--- config.mk ---
export PLATFORM = ihp-sg13g2
export DESIGN_NAME = instruction_fetch_flat
export DESIGN_NICKNAME = d
export VERILOG_FILES = /design/src/rtl/riscv_pkg.sv /design/src/rtl/instruction_fetch_if.sv /design/src/rtl/instruction_fetch.sv /design/src/flat_wrapper.sv
export SDC_FILE = /design/constraint.sdc
export NUM_CORES = 1
export LEC_CHECK = 0
export BUFFER_PORTS_ARGS = -buffer_cell sg13g2_buf_1
export CAP_MARGIN = 30
export CORE_ASPECT_RATIO = 1.5
export CORE_UTILIZATION = 48
export DETAILED_ROUTE_END_ITERATION = 10
export GPL_TIMING_DRIVEN = 0
export HOLD_SLACK_MARGIN = 0.05
export PLACE_DENSITY = 0.8
export SLEW_MARGIN = 20
export SYNTH_ARGS = -nofsm -noshare
export SYNTH_HDL_FRONTEND = slang
export SYNTH_SLANG_ARGS = --single-unit
--- constraint.sdc ---
create_clock -name clk -period 1.6 [get_ports clk]
set_input_delay 0.32 -clock clk [delete_from_list [all_inputs] [get_ports clk]]
set_output_delay 0.32 -clock clk [all_outputs]
set_load 0.05 [all_outputs]
--- src/rtl/riscv_pkg.sv ---
// riscv_pkg: RV32I constants, fetch state encoding and opcodes shared by fetch and decode
package riscv_pkg;
    localparam int XLEN = 32;
    localparam logic [31:0] NOP_INSTR = 32'h0000_0013;
    localparam logic [31:0] RESET_PC = 32'h0000_0000;
    typedef enum logic [1:0] {
        FETCH_REQ  = 2'd0,
        FETCH_WAIT = 2'd1,
        FETCH_FULL = 2'd2
    } fetch_state_e;
    localparam logic [6:0] OPC_LUI      = 7'b0110111;
    localparam logic [6:0] OPC_AUIPC    = 7'b0010111;
    localparam logic [6:0] OPC_JAL      = 7'b1101111;
    localparam logic [6:0] OPC_JALR     = 7'b1100111;
    localparam logic [6:0] OPC_BRANCH   = 7'b1100011;
    localparam logic [6:0] OPC_LOAD     = 7'b0000011;
    localparam logic [6:0] OPC_STORE    = 7'b0100011;
    localparam logic [6:0] OPC_OP_IMM   = 7'b0010011;
    localparam logic [6:0] OPC_OP       = 7'b0110011;
    localparam logic [6:0] OPC_MISC_MEM = 7'b0001111;
    localparam logic [6:0] OPC_SYSTEM   = 7'b1110011;
endpackage

--- src/rtl/instruction_fetch_if.sv ---
// instruction_fetch_if: imem handshake, redirect and decoder-side signals of the fetch stage
interface instruction_fetch_if;
    import riscv_pkg::*;
    logic            PCNextIn;
    logic [XLEN-1:0] PCTarget;
    logic            stall;
    logic            imemReq;
    logic [XLEN-1:0] imemAddr;
    logic            imemGnt;
    logic            imemRValid;
    logic [XLEN-1:0] imemRData;
    logic [XLEN-1:0] instr;
    logic [XLEN-1:0] instrPC;
    logic [XLEN-1:0] instrPCPlus4;
    logic            instrValid;
    logic            misalignFault;
    modport master (
        input  PCNextIn, PCTarget, stall, imemGnt, imemRValid, imemRData,
        output imemReq, imemAddr, instr, instrPC, instrPCPlus4, instrValid, misalignFault
    );
    modport slave (
        output PCNextIn, PCTarget, stall, imemGnt, imemRValid, imemRData,
        input  imemReq, imemAddr, instr, instrPC, instrPCPlus4, instrValid, misalignFault
    );
endinterface

--- src/rtl/instruction_fetch.sv ---
// instruction_fetch: PC owner, single-outstanding imem reader and one-entry instruction buffer
module instruction_fetch
    import riscv_pkg::*;
#(
    parameter int XLEN = 32,
    parameter logic [XLEN-1:0] RESET_PC = riscv_pkg::RESET_PC
) (
    input  logic                clk,
    input  logic                rst_n,
    instruction_fetch_if.master bus
);
    localparam logic [1:0] S_REQ  = FETCH_REQ;
    localparam logic [1:0] S_WAIT = FETCH_WAIT;
    localparam logic [1:0] S_FULL = FETCH_FULL;
    localparam logic [XLEN-1:0] STEP = XLEN'(4);

    logic [1:0]      state_q, state_d;
    logic [XLEN-1:0] pc_q, pc_d, req_pc_q, req_pc_d;
    logic [XLEN-1:0] instr_q, instr_d, instr_pc_q, instr_pc_d;
    logic            drop_q, drop_d, valid_q, valid_d, fault_q, fault_d;
    logic [XLEN-1:0] target;

    assign target            = {bus.PCTarget[XLEN-1:2], 2'b00};
    assign bus.imemReq       = rst_n && state_q == S_REQ;
    assign bus.imemAddr      = pc_q;
    assign bus.instr         = instr_q;
    assign bus.instrPC       = instr_pc_q;
    assign bus.instrPCPlus4  = instr_pc_q + STEP;
    assign bus.instrValid    = valid_q;
    assign bus.misalignFault = fault_q;

    // Next-state: a redirect overrides the normal REQ/WAIT/FULL progression and marks any granted read stale
    always_comb begin
        state_d    = state_q;
        pc_d       = pc_q;
        req_pc_d   = req_pc_q;
        drop_d     = drop_q;
        instr_d    = instr_q;
        instr_pc_d = instr_pc_q;
        valid_d    = valid_q;
        fault_d    = bus.PCNextIn && |bus.PCTarget[1:0];
        if (bus.PCNextIn) begin
            pc_d    = target;
            valid_d = 1'b0;
            case (state_q)
                S_REQ: begin
                    state_d = bus.imemGnt ? S_WAIT : S_REQ;
                    drop_d  = bus.imemGnt;
                end
                S_WAIT: begin
                    state_d = bus.imemRValid ? S_REQ : S_WAIT;
                    drop_d  = !bus.imemRValid;
                end
                default: state_d = S_REQ;
            endcase
        end else begin
            case (state_q)
                S_REQ: if (bus.imemGnt) begin
                    req_pc_d = pc_q;
                    pc_d     = pc_q + STEP;
                    state_d  = S_WAIT;
                end
                S_WAIT: if (bus.imemRValid) begin
                    state_d    = drop_q ? S_REQ : S_FULL;
                    drop_d     = 1'b0;
                    valid_d    = !drop_q;
                    instr_d    = drop_q ? instr_q : bus.imemRData;
                    instr_pc_d = drop_q ? instr_pc_q : req_pc_q;
                end
                default: if (!bus.stall) begin
                    valid_d = 1'b0;
                    state_d = S_REQ;
                end
            endcase
        end
    end

    // State and buffer registers; reset abandons any in-flight request
    always_ff @(posedge clk) begin
        if (!rst_n) begin
            state_q    <= S_REQ;
            pc_q       <= RESET_PC;
            req_pc_q   <= RESET_PC;
            drop_q     <= 1'b0;
            instr_q    <= NOP_INSTR;
            instr_pc_q <= RESET_PC;
            valid_q    <= 1'b0;
            fault_q    <= 1'b0;
        end else begin
            state_q    <= state_d;
            pc_q       <= pc_d;
            req_pc_q   <= req_pc_d;
            drop_q     <= drop_d;
            instr_q    <= instr_d;
            instr_pc_q <= instr_pc_d;
            valid_q    <= valid_d;
            fault_q    <= fault_d;
        end
    end
endmodule
--- src/flat_wrapper.sv ---
// flat-port wrapper written by rule: the top's interface ports become plain ports
module instruction_fetch_flat import riscv_pkg::*;
#(
    parameter int XLEN = 32,
    parameter logic [XLEN-1:0] RESET_PC = riscv_pkg::RESET_PC
)
  (clk, rst_n, bus_PCNextIn, bus_PCTarget, bus_stall, bus_imemGnt, bus_imemRValid, bus_imemRData, bus_imemReq, bus_imemAddr, bus_instr, bus_instrPC, bus_instrPCPlus4, bus_instrValid, bus_misalignFault);
  instruction_fetch_if bus_i ();
  input  logic clk;
  input  logic rst_n;
  input wire logic [$bits(bus_i.PCNextIn)-1:0] bus_PCNextIn;
  input wire logic [$bits(bus_i.PCTarget)-1:0] bus_PCTarget;
  input wire logic [$bits(bus_i.stall)-1:0] bus_stall;
  input wire logic [$bits(bus_i.imemGnt)-1:0] bus_imemGnt;
  input wire logic [$bits(bus_i.imemRValid)-1:0] bus_imemRValid;
  input wire logic [$bits(bus_i.imemRData)-1:0] bus_imemRData;
  output wire logic [$bits(bus_i.imemReq)-1:0] bus_imemReq;
  output wire logic [$bits(bus_i.imemAddr)-1:0] bus_imemAddr;
  output wire logic [$bits(bus_i.instr)-1:0] bus_instr;
  output wire logic [$bits(bus_i.instrPC)-1:0] bus_instrPC;
  output wire logic [$bits(bus_i.instrPCPlus4)-1:0] bus_instrPCPlus4;
  output wire logic [$bits(bus_i.instrValid)-1:0] bus_instrValid;
  output wire logic [$bits(bus_i.misalignFault)-1:0] bus_misalignFault;
  assign bus_i.PCNextIn = bus_PCNextIn;
  assign bus_i.PCTarget = bus_PCTarget;
  assign bus_i.stall = bus_stall;
  assign bus_i.imemGnt = bus_imemGnt;
  assign bus_i.imemRValid = bus_imemRValid;
  assign bus_i.imemRData = bus_imemRData;
  assign bus_imemReq = bus_i.imemReq;
  assign bus_imemAddr = bus_i.imemAddr;
  assign bus_instr = bus_i.instr;
  assign bus_instrPC = bus_i.instrPC;
  assign bus_instrPCPlus4 = bus_i.instrPCPlus4;
  assign bus_instrValid = bus_i.instrValid;
  assign bus_misalignFault = bus_i.misalignFault;
  instruction_fetch #(.XLEN(XLEN), .RESET_PC(RESET_PC)) u_core (.clk(clk), .rst_n(rst_n), .bus(bus_i));
endmodule
# Yosys cells after proc, flatten, opt, wreduce, memory -nomap -nowiden
# Cells that the tools add are included.
dict set report classes {
  n_mux 19
  n_reduce_logical 19
  n_addsub 2
  n_eq_ne 6
  bitwise_logic 4
}
# cell count
set ops {}
lappend ops {{$mux 32} 3}
lappend ops {{$add 32x3->32 const B} 2}
lappend ops {{$reduce_and 3->1} 4}
lappend ops {{$mux 2} 5}
lappend ops {{$reduce_bool 2->1} 5}
lappend ops {{$pmux 2 s2} 2}
lappend ops {{$mux 1} 7}
lappend ops {{$ne 3x3->1 const B} 2}
lappend ops {{$ne 4x2->1 const B} 1}
lappend ops {{$not 1->1} 4}
lappend ops {{$pmux 1 s2} 2}
lappend ops {{$reduce_and 2->1} 2}
lappend ops {{$reduce_and 4->1} 1}
lappend ops {{$reduce_or 2->1} 2}
lappend ops {{$eq 2x1->1 const B} 1}
lappend ops {{$logic_and 1x1->1} 2}
lappend ops {{$logic_not 1->1} 2}
lappend ops {{$logic_not 2->1} 1}
lappend ops {{$ne 2x1->1 const B} 1}
lappend ops {{$ne 2x2->1 const B} 1}
dict set report word_totals {
  elab_cells 59
  output_inout_bits 131
  register_bits 133
  in_bits 70
}

# Logic depth before layout (Yosys ltp)
# Gate-level depths: netlist of the first run.
dict set report logic_depth {
  word_depth 4
  mapped_depth 8
  depth_no_buf 5
}

# Worst setup path after synthesis of the first run
# OpenSTA, ideal clock, no wires.
dict set report synth_path {
  kind {reg-to-output}
  startpoint {reg u_core.instr_pc_q[2] (netlist: u_core.bus.instrPC[2])}
  endpoint {out bus_instrPCPlus4[24]}
  required_ns 1.280
  path_stages_with_launch 9
  path_slack_ns -0.444
  n_path_buf 3
  t_arrival_ns 1.724
  cell_sequence {dfrbpq_1 > buf_8 > and4_1 > buf_8 > nand3_1 > buf_4 > nor4_2 > nand4_1 > xnor2_1}
}
dict set report synth_between {
  elab_chain_cells 1
}
# item line
set synth_rtl {}
lappend synth_rtl {{start: declaration} instruction_fetch.sv:19} ;# logic [XLEN-1:0] instr_q, instr_d, instr_pc_q, instr_pc_d;
lappend synth_rtl {{start signal: assignment} instruction_fetch.sv:95} ;# instr_pc_q <= instr_pc_d;
lappend synth_rtl {{$add 32x3->32} instruction_fetch.sv:28} ;# assign bus.instrPCPlus4 = instr_pc_q + STEP;
lappend synth_rtl {{end: declaration} flat_wrapper.sv:21} ;# output wire logic [$bits(bus_i.instrPCPlus4)-1:0] bus_instrPCPlus4;
# No other way between the ends.

# Final worst setup path of the first run
dict set report layout_path {
  startpoint {reg u_core.instr_pc_q[16] (netlist: u_core.bus.instrPC[16])}
  endpoint {out bus_instrPCPlus4[28]}
}
# Same word-level chain as after synthesis.

==> impl_metrics.tcl, run 1 <==
set metrics [dict create \
    status "finished with violations" \
    violations "fanout limit, setup timing" \
    die_area_sq_um 36700 \
    clockBufferDepth 3 \
    drv_slew 0 \
    ctsHoldBuffers 0 \
    crit_path_end_kind "output port" \
    maxCapViolCount 0 \
    core_sq_um 24000 \
    path_clk_slew_ns 0.02 \
    drt_iter0_drc 335 \
    drv_fanout 1 \
    drcViolationCount 0 \
    die_h_um 226 \
    hold_slack_ns 0.122 \
    vias 5988 \
    crit_required_ns 1.28 \
    ys_types 29 \
    hold_viol 0 \
    cts_root_buffer "buf_8" \
    via_per_inst 5.32 \
    clock-skew-final_ns 0.00559 \
    leakagePower_nw 580 \
    crit_start "u_core.bus.instrPC[16]$_SDFFE_PN0P_" \
    drtPass1Iterations 5 \
    rsz0062_at_grt "true" \
    final_cell_area_sq_um 16500 \
    synth_seq_area_share_pct 53.3 \
    drt_wl_total_mm 28.5 \
    cp_slowest_cell "dfrbpq_2" \
    cts_made_buffers 49 \
    r2r_setup_slack_ns 0.13 \
    n_antenna_cell 0 \
    die-width_um 162 \
    setup_ws_ns -0.333 \
    hpwlAfterDp_mm 22.1 \
    synth_area_sq_um 11700 \
    crit_type "reg -> out" \
    synth_cells 690 \
    grt_pass1_wl_mm 43.2 \
    timing.rr.end "u_core.bus.imemAddr[17]$_SDFFE_PN0P_" \
    r2r_cells 7 \
    layout_common_cells "buf_1 (264), nand2_1 (146), tiehi (127), dfrbpq_1 (116), a21oi_1 (90)" \
    rows 50 \
    hold_path_end "u_core.bus.instr[5]$_SDFFE_PN0P_" \
    syn_avg_cell_area_sq_um 16.9 \
    taps 0 \
    antenna_found_initial 0 \
    whs_path_depth 3 \
    crit_arrival_ns 1.61 \
    worstPathCellList "nand4_1 > or2_2 > nor4_2 > buf_4 > buf_1 > nand2_2 > xnor2_1 > buf_8" \
    numPortBuffers 191 \
    initial_utilization_pct 48.7 \
    syn2layout_area_growth_pct 41.5 \
    drt-wirelength-per-cell_um 25.3 \
    num_io_pins 201 \
    fmax_ghz 0.517 \
    gp_congestion 0.532 \
    start_kind "flop" \
    yosys_warnings 1 \
    insertion_delay_ns 0.36 \
    htree_levels 5 \
    grt_max_degree 17 \
    ant_nets 0 \
    ir_worst_vdd_v 0.0163 \
    grt_pass1_vias 6008 \
    mostFrequentLayoutCell "buf_1" \
    clkSinkCount 127 \
    min_period_over_period_pct 121 \
    grt-ovfl-total 0 \
    ys_ff_latch 127 \
    cpPeakStageDelay_ns 0.20 \
    power.density_nw_per_um2 551 \
    r2r_start "u_core.bus.imemAddr[5]$_SDFFE_PN0P_" \
    post-route-min-period_ns 1.93 \
    relSlewSlack_pct 85.3 \
    placed_cells 1051 \
    drive_gt1_share_pct 11.0 \
    cts_tree "done" \
    hp-class "in -> reg" \
    grtUsageTotal_pct 10.5 \
    finalNonFillerCells 1125 \
    hold_start "bus_imemRData[5]" \
    worst_pin_slew_ns 0.368 \
    final_nets 1196 \
    fill_cells 1154 \
    finalSetupViolCount 24 \
    placed_area_sq_um 14300 \
    crit_fanout 8 \
]
==> timing repair <==
action	4_1_cts	5_1_grt
gates resized for setup	87	20
pin swaps	28	11
setup endpoints to repair	35	71
hold endpoints to repair	0	0
setup buffers	16	12
==> stage by stage <==
| step | setup WS (ns) | setup TNS (ns) | util [%] | total power, mW |
|---|---|---|---|---|
| after floorplan | -0.274 | -2.79 | - | 4.82 |
| after global placement | -0.239 | -2.28 | 58.5 | 4.96 |
| after detailed placement | -0.223 | -7.23 | 59.7 | 4.99 |
| after CTS | -0.446 | -7.71 | 68.5 | 9.13 |
| after global routing | -0.440 | -7.71 | 68.9 | 9.36 |
| final | -0.333 | -5.16 | 68.9 | 9.11 |
==> worst max path at each step <==
stage / cells past startpoint / endpoint / slack, ns
after floorplan: 8 / bus_instrPCPlus4[24] / -0.27
after global placement: 9 / bus_instrPCPlus4[24] / -0.24
after detailed placement: 10 / bus_instrPCPlus4[24] / -0.22
after CTS: 9 / bus_instrPCPlus4[24] / -0.45
after global routing: 7 / bus_instrPCPlus4[24] / -0.44
final: 8 / bus_instrPCPlus4[28] / -0.33
==> state kept, by name, indices dropped and copies added (netlist names) <==
name                      cells
u_core.drop_q                 1
u_core.bus.misalignFault      1
u_core.bus.instrPC           30
u_core.state_q                2
u_core.bus.instrValid         1
u_core.bus.instr             32
u_core.req_pc_q              30
u_core.bus.imemAddr          30
==> cell usage after synthesis <==
| master | number | area (sq um) |
|---|---|---|
| a21oi_1 | 90 | 816 |
| nor4_2 | 2 | 43.5 |
| dfrbpq_1 | 127 | 6220 |
| nor3_1 | 9 | 81.6 |
| nor2_1 | 21 | 152 |
| nand3_1 | 29 | 263 |
| and3_1 | 2 | 25.4 |
| o21ai_1 | 27 | 245 |
| or4_1 | 1 | 14.5 |
| buf_1 | 48 | 348 |
| nor4_1 | 5 | 54.4 |
| or3_1 | 2 | 25.4 |
| buf_4 | 4 | 58.1 |
| buf_2 | 1 | 9.07 |
| inv_1 | 9 | 49.0 |
| nand4_1 | 23 | 250 |
| or2_1 | 1 | 9.07 |
| xor2_1 | 27 | 392 |
| and2_1 | 40 | 363 |
| xnor2_1 | 29 | 421 |
| or2_2 | 1 | 10.9 |
| tielo | 1 | 7.26 |
| nand2_1 | 150 | 1090 |
| mux2_1 | 29 | 526 |
| tiehi | 1 | 7.26 |
| nor3_2 | 1 | 16.3 |
| buf_8 | 3 | 70.8 |
| and4_1 | 6 | 87.1 |
| nand2b_1 | 1 | 9.07 |
==> final cells by class <==
cell class | count | area, sq um | share of cell area [%]
Clock buffer | 49 | 1500 | 9.11
Tie cell | 133 | 965 | 5.85
Clock inverter | 1 | 5.44 | 0.0330
Sequential cell | 127 | 6240 | 37.8
Buffer | 54 | 441 | 2.67
Timing Repair Buffer | 256 | 2340 | 14.2
Multi-Input combinational cell | 496 | 4960 | 30.0
Inverter | 9 | 54.4 | 0.330
==> routing by layer <==
metal	wire, um	part of all wire, %	global-route usage [%]
Metal3	11200	39	14.3
Metal5	0	0	0
Metal2	16100	56	28.7
Metal4	1240	4.3	0.353
==> worst max-delay path, delay by kind of cell (launching register included) <==
family | cells | cell delay (ns)
AND/OR/NAND/NOR | 4 | 0.54
buffers and inverters | 3 | 0.38
flip-flops | 1 | 0.20
XOR/XNOR | 1 | 0.13
==> power by group <==
group,switching [mW],internal [mW]
clock,1.17,2.96
combinational,0.348,0.158
sequential,0.0638,4.41
==> cell families after synthesis <==
kind of cell / synth area share (%)
muxes: 4.51
DFF: 53.3
AOI/OAI and AO/OA: 9.10
buffers and inverters: 4.59
and+or+nand+nor: 21.4
xor gates and xnor gates: 6.97
other: 0.124
No activity file was read; power rests on OpenSTA's default activity.
==> run 2, diff against run 1 <==
Settings changed: BUFFER_PORTS_ARGS -buffer_cell sg13g2_buf_1 to -buffer_cell sg13g2_buf_4.
==> run 2 against run 1 <==
Against the previous run:
- the flow still finishes with violations (fanout limit, setup timing)
- power rose by 1.4%
- combinational power rose by 18%
- maximum frequency fell by 4.5%
- sequential share of layout area fell by 2.7 points
- sequential power barely moved
- critical path type unchanged
- largest power group unchanged
==> impl_metrics.tcl, run 2 (synthesis results as in run 1) <==
set metrics [dict create \
    status "finished with violations" \
    violations "fanout limit, setup timing" \
    die_area_sq_um 36700 \
    start_kind "flop" \
    fin_setup_tns_ns -6.38 \
    initial_utilization_pct 48.7 \
    ant_nets 0 \
    largest_register_ffs 32 \
    core_sq_um 24000 \
    die_h_um 226 \
    drt_wl_total_mm 28.6 \
    fill_cells 1051 \
    gp_congestion 0.528 \
    wl_metal2_mm 16.0 \
    mostFrequentLayoutCell "buf_4" \
    cts_root_buffer "buf_8" \
    hp-class "in -> reg" \
    crit_path_end_kind "output port" \
    crit_fanout 6 \
    maxCapViolCount 0 \
    setup_ws_ns -0.425 \
    path_clk_slew_ns 0.02 \
    power.density_nw_per_um2 519 \
    antenna_found_initial 0 \
    drt-wirelength-per-cell_um 25.1 \
    hpwlAfterDp_mm 22.2 \
    insertion_delay_ns 0.36 \
    crit_type "reg -> out" \
    grt_pass1_wl_mm 43.0 \
    finalNonFillerCells 1143 \
    vias 5994 \
    clockBufferDepth 3 \
    cp_slowest_cell "dfrbpq_2" \
    num_io_pins 201 \
    grt-ovfl-total 0 \
    placed_cells 1050 \
    wl_metal4_mm 1.16 \
    rsz0062_at_grt "true" \
    worst_pin_slew_ns 0.295 \
    hold_viol 0 \
    multiInputGateArea_sq_um 4960 \
    cts_tree "done" \
    min_period_over_period_pct 127 \
    crit_top_cell "buf_1" \
    crit_arrival_ns 1.71 \
    regArea_sq_um 6240 \
    p_total_mw 9.23 \
    grt_max_degree 17 \
    fmax_ghz 0.494 \
    relSlewSlack_pct 88.2 \
    numPortBuffers 191 \
    crit_required_ns 1.28 \
    layout_common_cells "buf_4 (176), nand2_1 (144), tiehi (127), buf_1 (118), dfrbpq_1 (116)" \
    grtUsageTotal_pct 10.4 \
    drcViolationCount 0 \
    cpPeakStageDelay_ns 0.19 \
    syn2layout_area_growth_pct 52.5 \
    drt_iter0_drc 325 \
    dp_slack_ns -0.175 \
    rows 50 \
    n_antenna_cell 0 \
    finalSetupViolCount 23 \
    final_nets 1212 \
    drive_gt1_share_pct 25.2 \
    drtPass1Iterations 4 \
    drv_fanout 1 \
    htree_levels 5 \
    clkSinkCount 127 \
    grt_pass1_vias 6063 \
    worstPathCellList "nand4_1 > buf_2 > or2_2 > nor4_2 > buf_4 > buf_1 > buf_1 > nand2_2 > xnor2_1 > buf_8" \
    leakagePower_nw 540 \
    die-width_um 162 \
    ir_worst_vdd_v 0.0109 \
    post-route-min-period_ns 2.03 \
    drv_slew 0 \
    wl_metal3_mm 11.5 \
    clock-skew-final_ns 0.00978 \
    taps 0 \
    hold_slack_ns 0.123 \
    via_per_inst 5.24 \
    cts_made_buffers 49 \
]
## run 2: where the power goes
group | switching (mW) | internal, mW
Sequential | 0.0663 | 4.41
Combinational | 0.347 | 0.252
Clock | 1.19 | 2.97
## run 2: through the flow
step	util, %	area [sq um]
floorplan	-	12600
global placement	64.3	15400
detailed placement	65.5	15700
CTS	73.3	17600
global route	74.3	17800
finish	74.3	17800
## run 2: final cells by class
type / instances / share of cell area (%)
Sequential cell: 127 / 35.1
Multi-Input combinational cell: 496 / 27.8
Timing Repair Buffer: 272 / 20.3
Clock buffer: 51 / 8.53
Tie cell: 133 / 5.42
Buffer: 54 / 2.48
Inverter: 9 / 0.306
Clock inverter: 1 / 0.0306
## run 2: what timing repair did
item,4_1_cts,5_1_grt
setup endpoints to repair,32,78
hold endpoints to repair,0,0
setup buffers,18,27
cloned,0,0
hold buffers,0,0
resized for setup,31,20
pin swaps,27,19
## run 2: path summary, 6_finish.rpt
| check | start | to | slack [ns] | cells past startpoint |
|---|---|---|---|---|
| worst max register to register | u_core.bus.imemAddr[9]$_SDFFE_PN0P_ | u_core.bus.imemAddr[30]$_SDFFE_PN0P_ | 0.16 | 7 |
| worst min-delay path | bus_imemRData[26] | u_core.bus.instr[26]$_SDFFE_PN0P_ | 0.12 | 3 |
| worst min register to register | u_core.bus.instr[15]$_SDFFE_PN0P_ | u_core.bus.instr[15]$_SDFFE_PN0P_ | 0.29 | 2 |
| worst max-delay path | u_core.bus.instrPC[16]$_SDFFE_PN0P_ | bus_instrPCPlus4[25] | -0.43 | 10 |
## run 2: metal layers
metal   GRT usage [%]  part of all wire (%)
Metal4          0.377                   4.0
Metal3           14.7                    40
Metal5              0                     0
Metal2           28.1                    56
## run 2: worst max-delay path, delay by kind of cell, from the launching register on
family / cells / cell delay [ns]
buffers and inverters: 5 / 0.55
and+or+nand+nor: 4 / 0.48
DFF: 1 / 0.19
xor gates and xnor gates: 1 / 0.11
==> run 3, diff against run 2 <==
Settings changed: ABC_AREA set to 1, CAP_MARGIN 30 to 0, PLACE_DENSITY 0.8 to 0.81, SLEW_MARGIN 20 to unset.
==> run 3 against run 2 <==
Against the previous run:
- combinational power rose by 96%
- utilization rose by 6.6 points
- global-route usage rose by 3.9 points
- largest cell class unchanged
- power rose by 9.3%
- highest routed layer is now Metal5
- the run still ends with fanout limit, setup timing unresolved
- sequential cell count did not move
- sequential power rose by 4%
==> impl_metrics.tcl, run 3 <==
set metrics [dict create \
    violations "fanout limit, setup timing" \
    rsz0062_at_grt "true" \
    grt_pass1_wl_mm 55.9 \
    htree_levels 5 \
    ys_ff_latch 127 \
    yosys_warnings 1 \
    layout_common_cells "buf_1 (193), buf_4 (173), tiehi (127), a21oi_1 (126), dfrbpq_1 (120)" \
    cts_root_buffer "buf_8" \
    die-width_um 160 \
    drv_slew 0 \
    drt_wl_total_mm 39.9 \
    ir_worst_vdd_v 0.0367 \
    fmax_ghz 0.283 \
    drv_fanout 1 \
    cpPeakStageDelay_ns 0.20 \
    finalSetupViolCount 46 \
    crit_fanout 2 \
    placed_area_sq_um 15400 \
    grt_pass1_vias 7337 \
    post-synth-top-count-cell "a21oi_1" \
    synth_common_cells "a21oi_1 (129), dfrbpq_1 (127), inv_1 (116)" \
    cts_tree "done" \
    clockBufferDepth 3 \
    ctsHoldBuffers 0 \
    antenna_found_initial 0 \
    status "finished with violations" \
    ys_types 29 \
    crit_required_ns 1.28 \
    worst_pin_slew_ns 0.244 \
    insertion_delay_ns 0.37 \
    taps 0 \
    crit_type "reg -> out" \
    synth_area_sq_um 11300 \
    power.density_nw_per_um2 540 \
    r2r_setup_slack_ns -0.88 \
    n_antenna_cell 0 \
    synth_cells 715 \
    num_io_pins 201 \
    initial_utilization_pct 48.9 \
    min_period_over_period_pct 221 \
    clkSinkCount 127 \
    syn_avg_cell_area_sq_um 15.8 \
    crit_buf_inv 3 \
    drive_gt1_share_pct 28.2 \
    grt_max_degree 17 \
    drtPass1Iterations 4 \
    core_sq_um 23100 \
    yosys.area.top_type "dfrbpq_1" \
    mostFrequentLayoutCell "buf_1" \
    cts_made_buffers 49 \
    synth_seq_area_share_pct 55.1 \
    post-route-min-period_ns 3.53 \
    largest_register_ffs 32 \
    numPortBuffers 192 \
    hpwlAfterDp_mm 23.0 \
    hold_viol 0 \
    setup_ws_ns -1.93 \
    cp_top_family "simple AND/OR/NAND/NOR gates" \
    clock-skew-final_ns 0.0116 \
    final_nets 1358 \
    finalNonFillerCells 1290 \
    relSlewSlack_pct 90.3 \
    ant_nets 0 \
    final_cell_area_sq_um 18700 \
    drt_iter0_drc 487 \
    maxCapViolCount 0 \
    cp_slowest_cell "dfrbpq_2" \
    netlist.area_leader.share_pct 55.1 \
    synthFlopType "dfrbpq_1" \
    netlist_top_cells_area "dfrbpq_1 (55%), a21oi_1 (10%), o21ai_1 (7.9%)" \
    p_total_mw 10.1 \
    via_per_inst 5.91 \
    grtUsageTotal_pct 14.3 \
    die_area_sq_um 35700 \
    grt-ovfl-total 0 \
    hp-class "in -> reg" \
    syn2layout_area_growth_pct 65.4 \
    drcViolationCount 0 \
    gp_congestion 0.555 \
    crit_path_end_kind "output port" \
    placed_cells 1080 \
    vias 7624 \
    path_clk_slew_ns 0.03 \
    leakagePower_nw 467 \
    start_kind "flop" \
    rows 49 \
    drt-wirelength-per-cell_um 30.9 \
    die_h_um 223 \
    crit_arrival_ns 3.21 \
]
[run 3: cell types whose count changed in the layout (fill, tap and decap cells not counted), moves of 12 or more]
| cell | before | now |
|---|---|---|
| a21oi_1 | 90 | 126 |
| and2_1 | 40 | 1 |
| o21ai_1 | 27 | 99 |
| nand2_1 | 144 | 25 |
| xor2_1 | 27 | 2 |
| nor2_2 | 3 | 15 |
| nand2_2 | 6 | 18 |
| buf_2 | 10 | 42 |
| inv_1 | 9 | 108 |
| mux2_1 | 29 | 0 |
| a22oi_1 | 0 | 26 |
| buf_8 | 57 | 69 |
| buf_1 | 118 | 193 |
| nand4_1 | 23 | 7 |
[run 3: worst reg2reg max path, delay by kind of cell (launching register included)]
family,cells,stage delay (ns)
DFF,1,0.19
buffers and inverters,5,0.53
and+or+nand+nor,14,1.56
AOI/OAI and AO/OA,1,0.06
[run 3: where the power goes]
group	internal (mW)	switching, mW	total, mW
clock	2.98	1.30	4.28
sequential	4.54	0.104	4.64
combinational	0.434	0.737	1.17
[run 3: per-stage QoR]
| stage | utilization [%] | hold slack (ns) | setup WS (ns) | setup TNS [ns] |
|---|---|---|---|---|
| 4_1_cts | 80.4 | 0.116 | -1.48 | -37.17 |
| 3_5_place_dp | 66.7 | 0.282 | -1.37 | -32.68 |
| 2_1_floorplan | - | 0.268 | -1.26 | -20.56 |
| 5_1_grt | 80.9 | 0.138 | -2.10 | -48.04 |
| 3_3_place_gp | 65.3 | 0.278 | -1.31 | -25.41 |
| 6_report | 80.9 | 0.165 | -1.93 | -41.30 |
[run 3: path summary, 6_finish.rpt]
check | from | depth (start not counted) | endpoint
max | u_core.bus.instrPC[3]$_SDFFE_PN0P_ | 25 | bus_instrPCPlus4[31]
min | bus_imemRData[22] | 3 | u_core.bus.instr[22]$_SDFFE_PN0P_
max reg2reg | u_core.bus.imemAddr[2]$_SDFFE_PN0P_ | 20 | u_core.bus.imemAddr[31]$_SDFFE_PN0P_
min reg2reg | u_core.bus.instr[21]$_SDFFE_PN0P_ | 2 | u_core.bus.instr[21]$_SDFFE_PN0P_
[run 3: cell type report]
class / instances / area, sq um
Sequential cell: 127 / 6230
Timing Repair Buffer: 393 / 4760
Fill cell: 846 / 4430
Multi-Input combinational cell: 418 / 4130
Clock buffer: 52 / 1530
Tie cell: 133 / 965
Inverter: 117 / 662
Buffer: 49 / 408
Clock inverter: 1 / 5.44
[run 3: repair_timing]
action,CTS,global route
setup buffers,238,102
pin swaps,32,44
gates resized for setup,52,76
setup endpoints to repair,91,113
[run 3: logic make-up after synthesis]
kind of cell | synth area share (%)
XOR/XNOR | 4.11
flip-flops | 55.1
buffers and inverters | 9.44
AO/OA/AOI/OAI | 21.3
other | 0.128
AND/OR/NAND/NOR | 9.94
[run 3: routing by layer]
metal	global-route usage, %	wire length, um	vias to the layer above
Metal3	18.0	14500	498
Metal2	39.2	20600	3612
Metal1	-	-	3510
Metal5	0	2	-
Metal4	3.32	4810	4
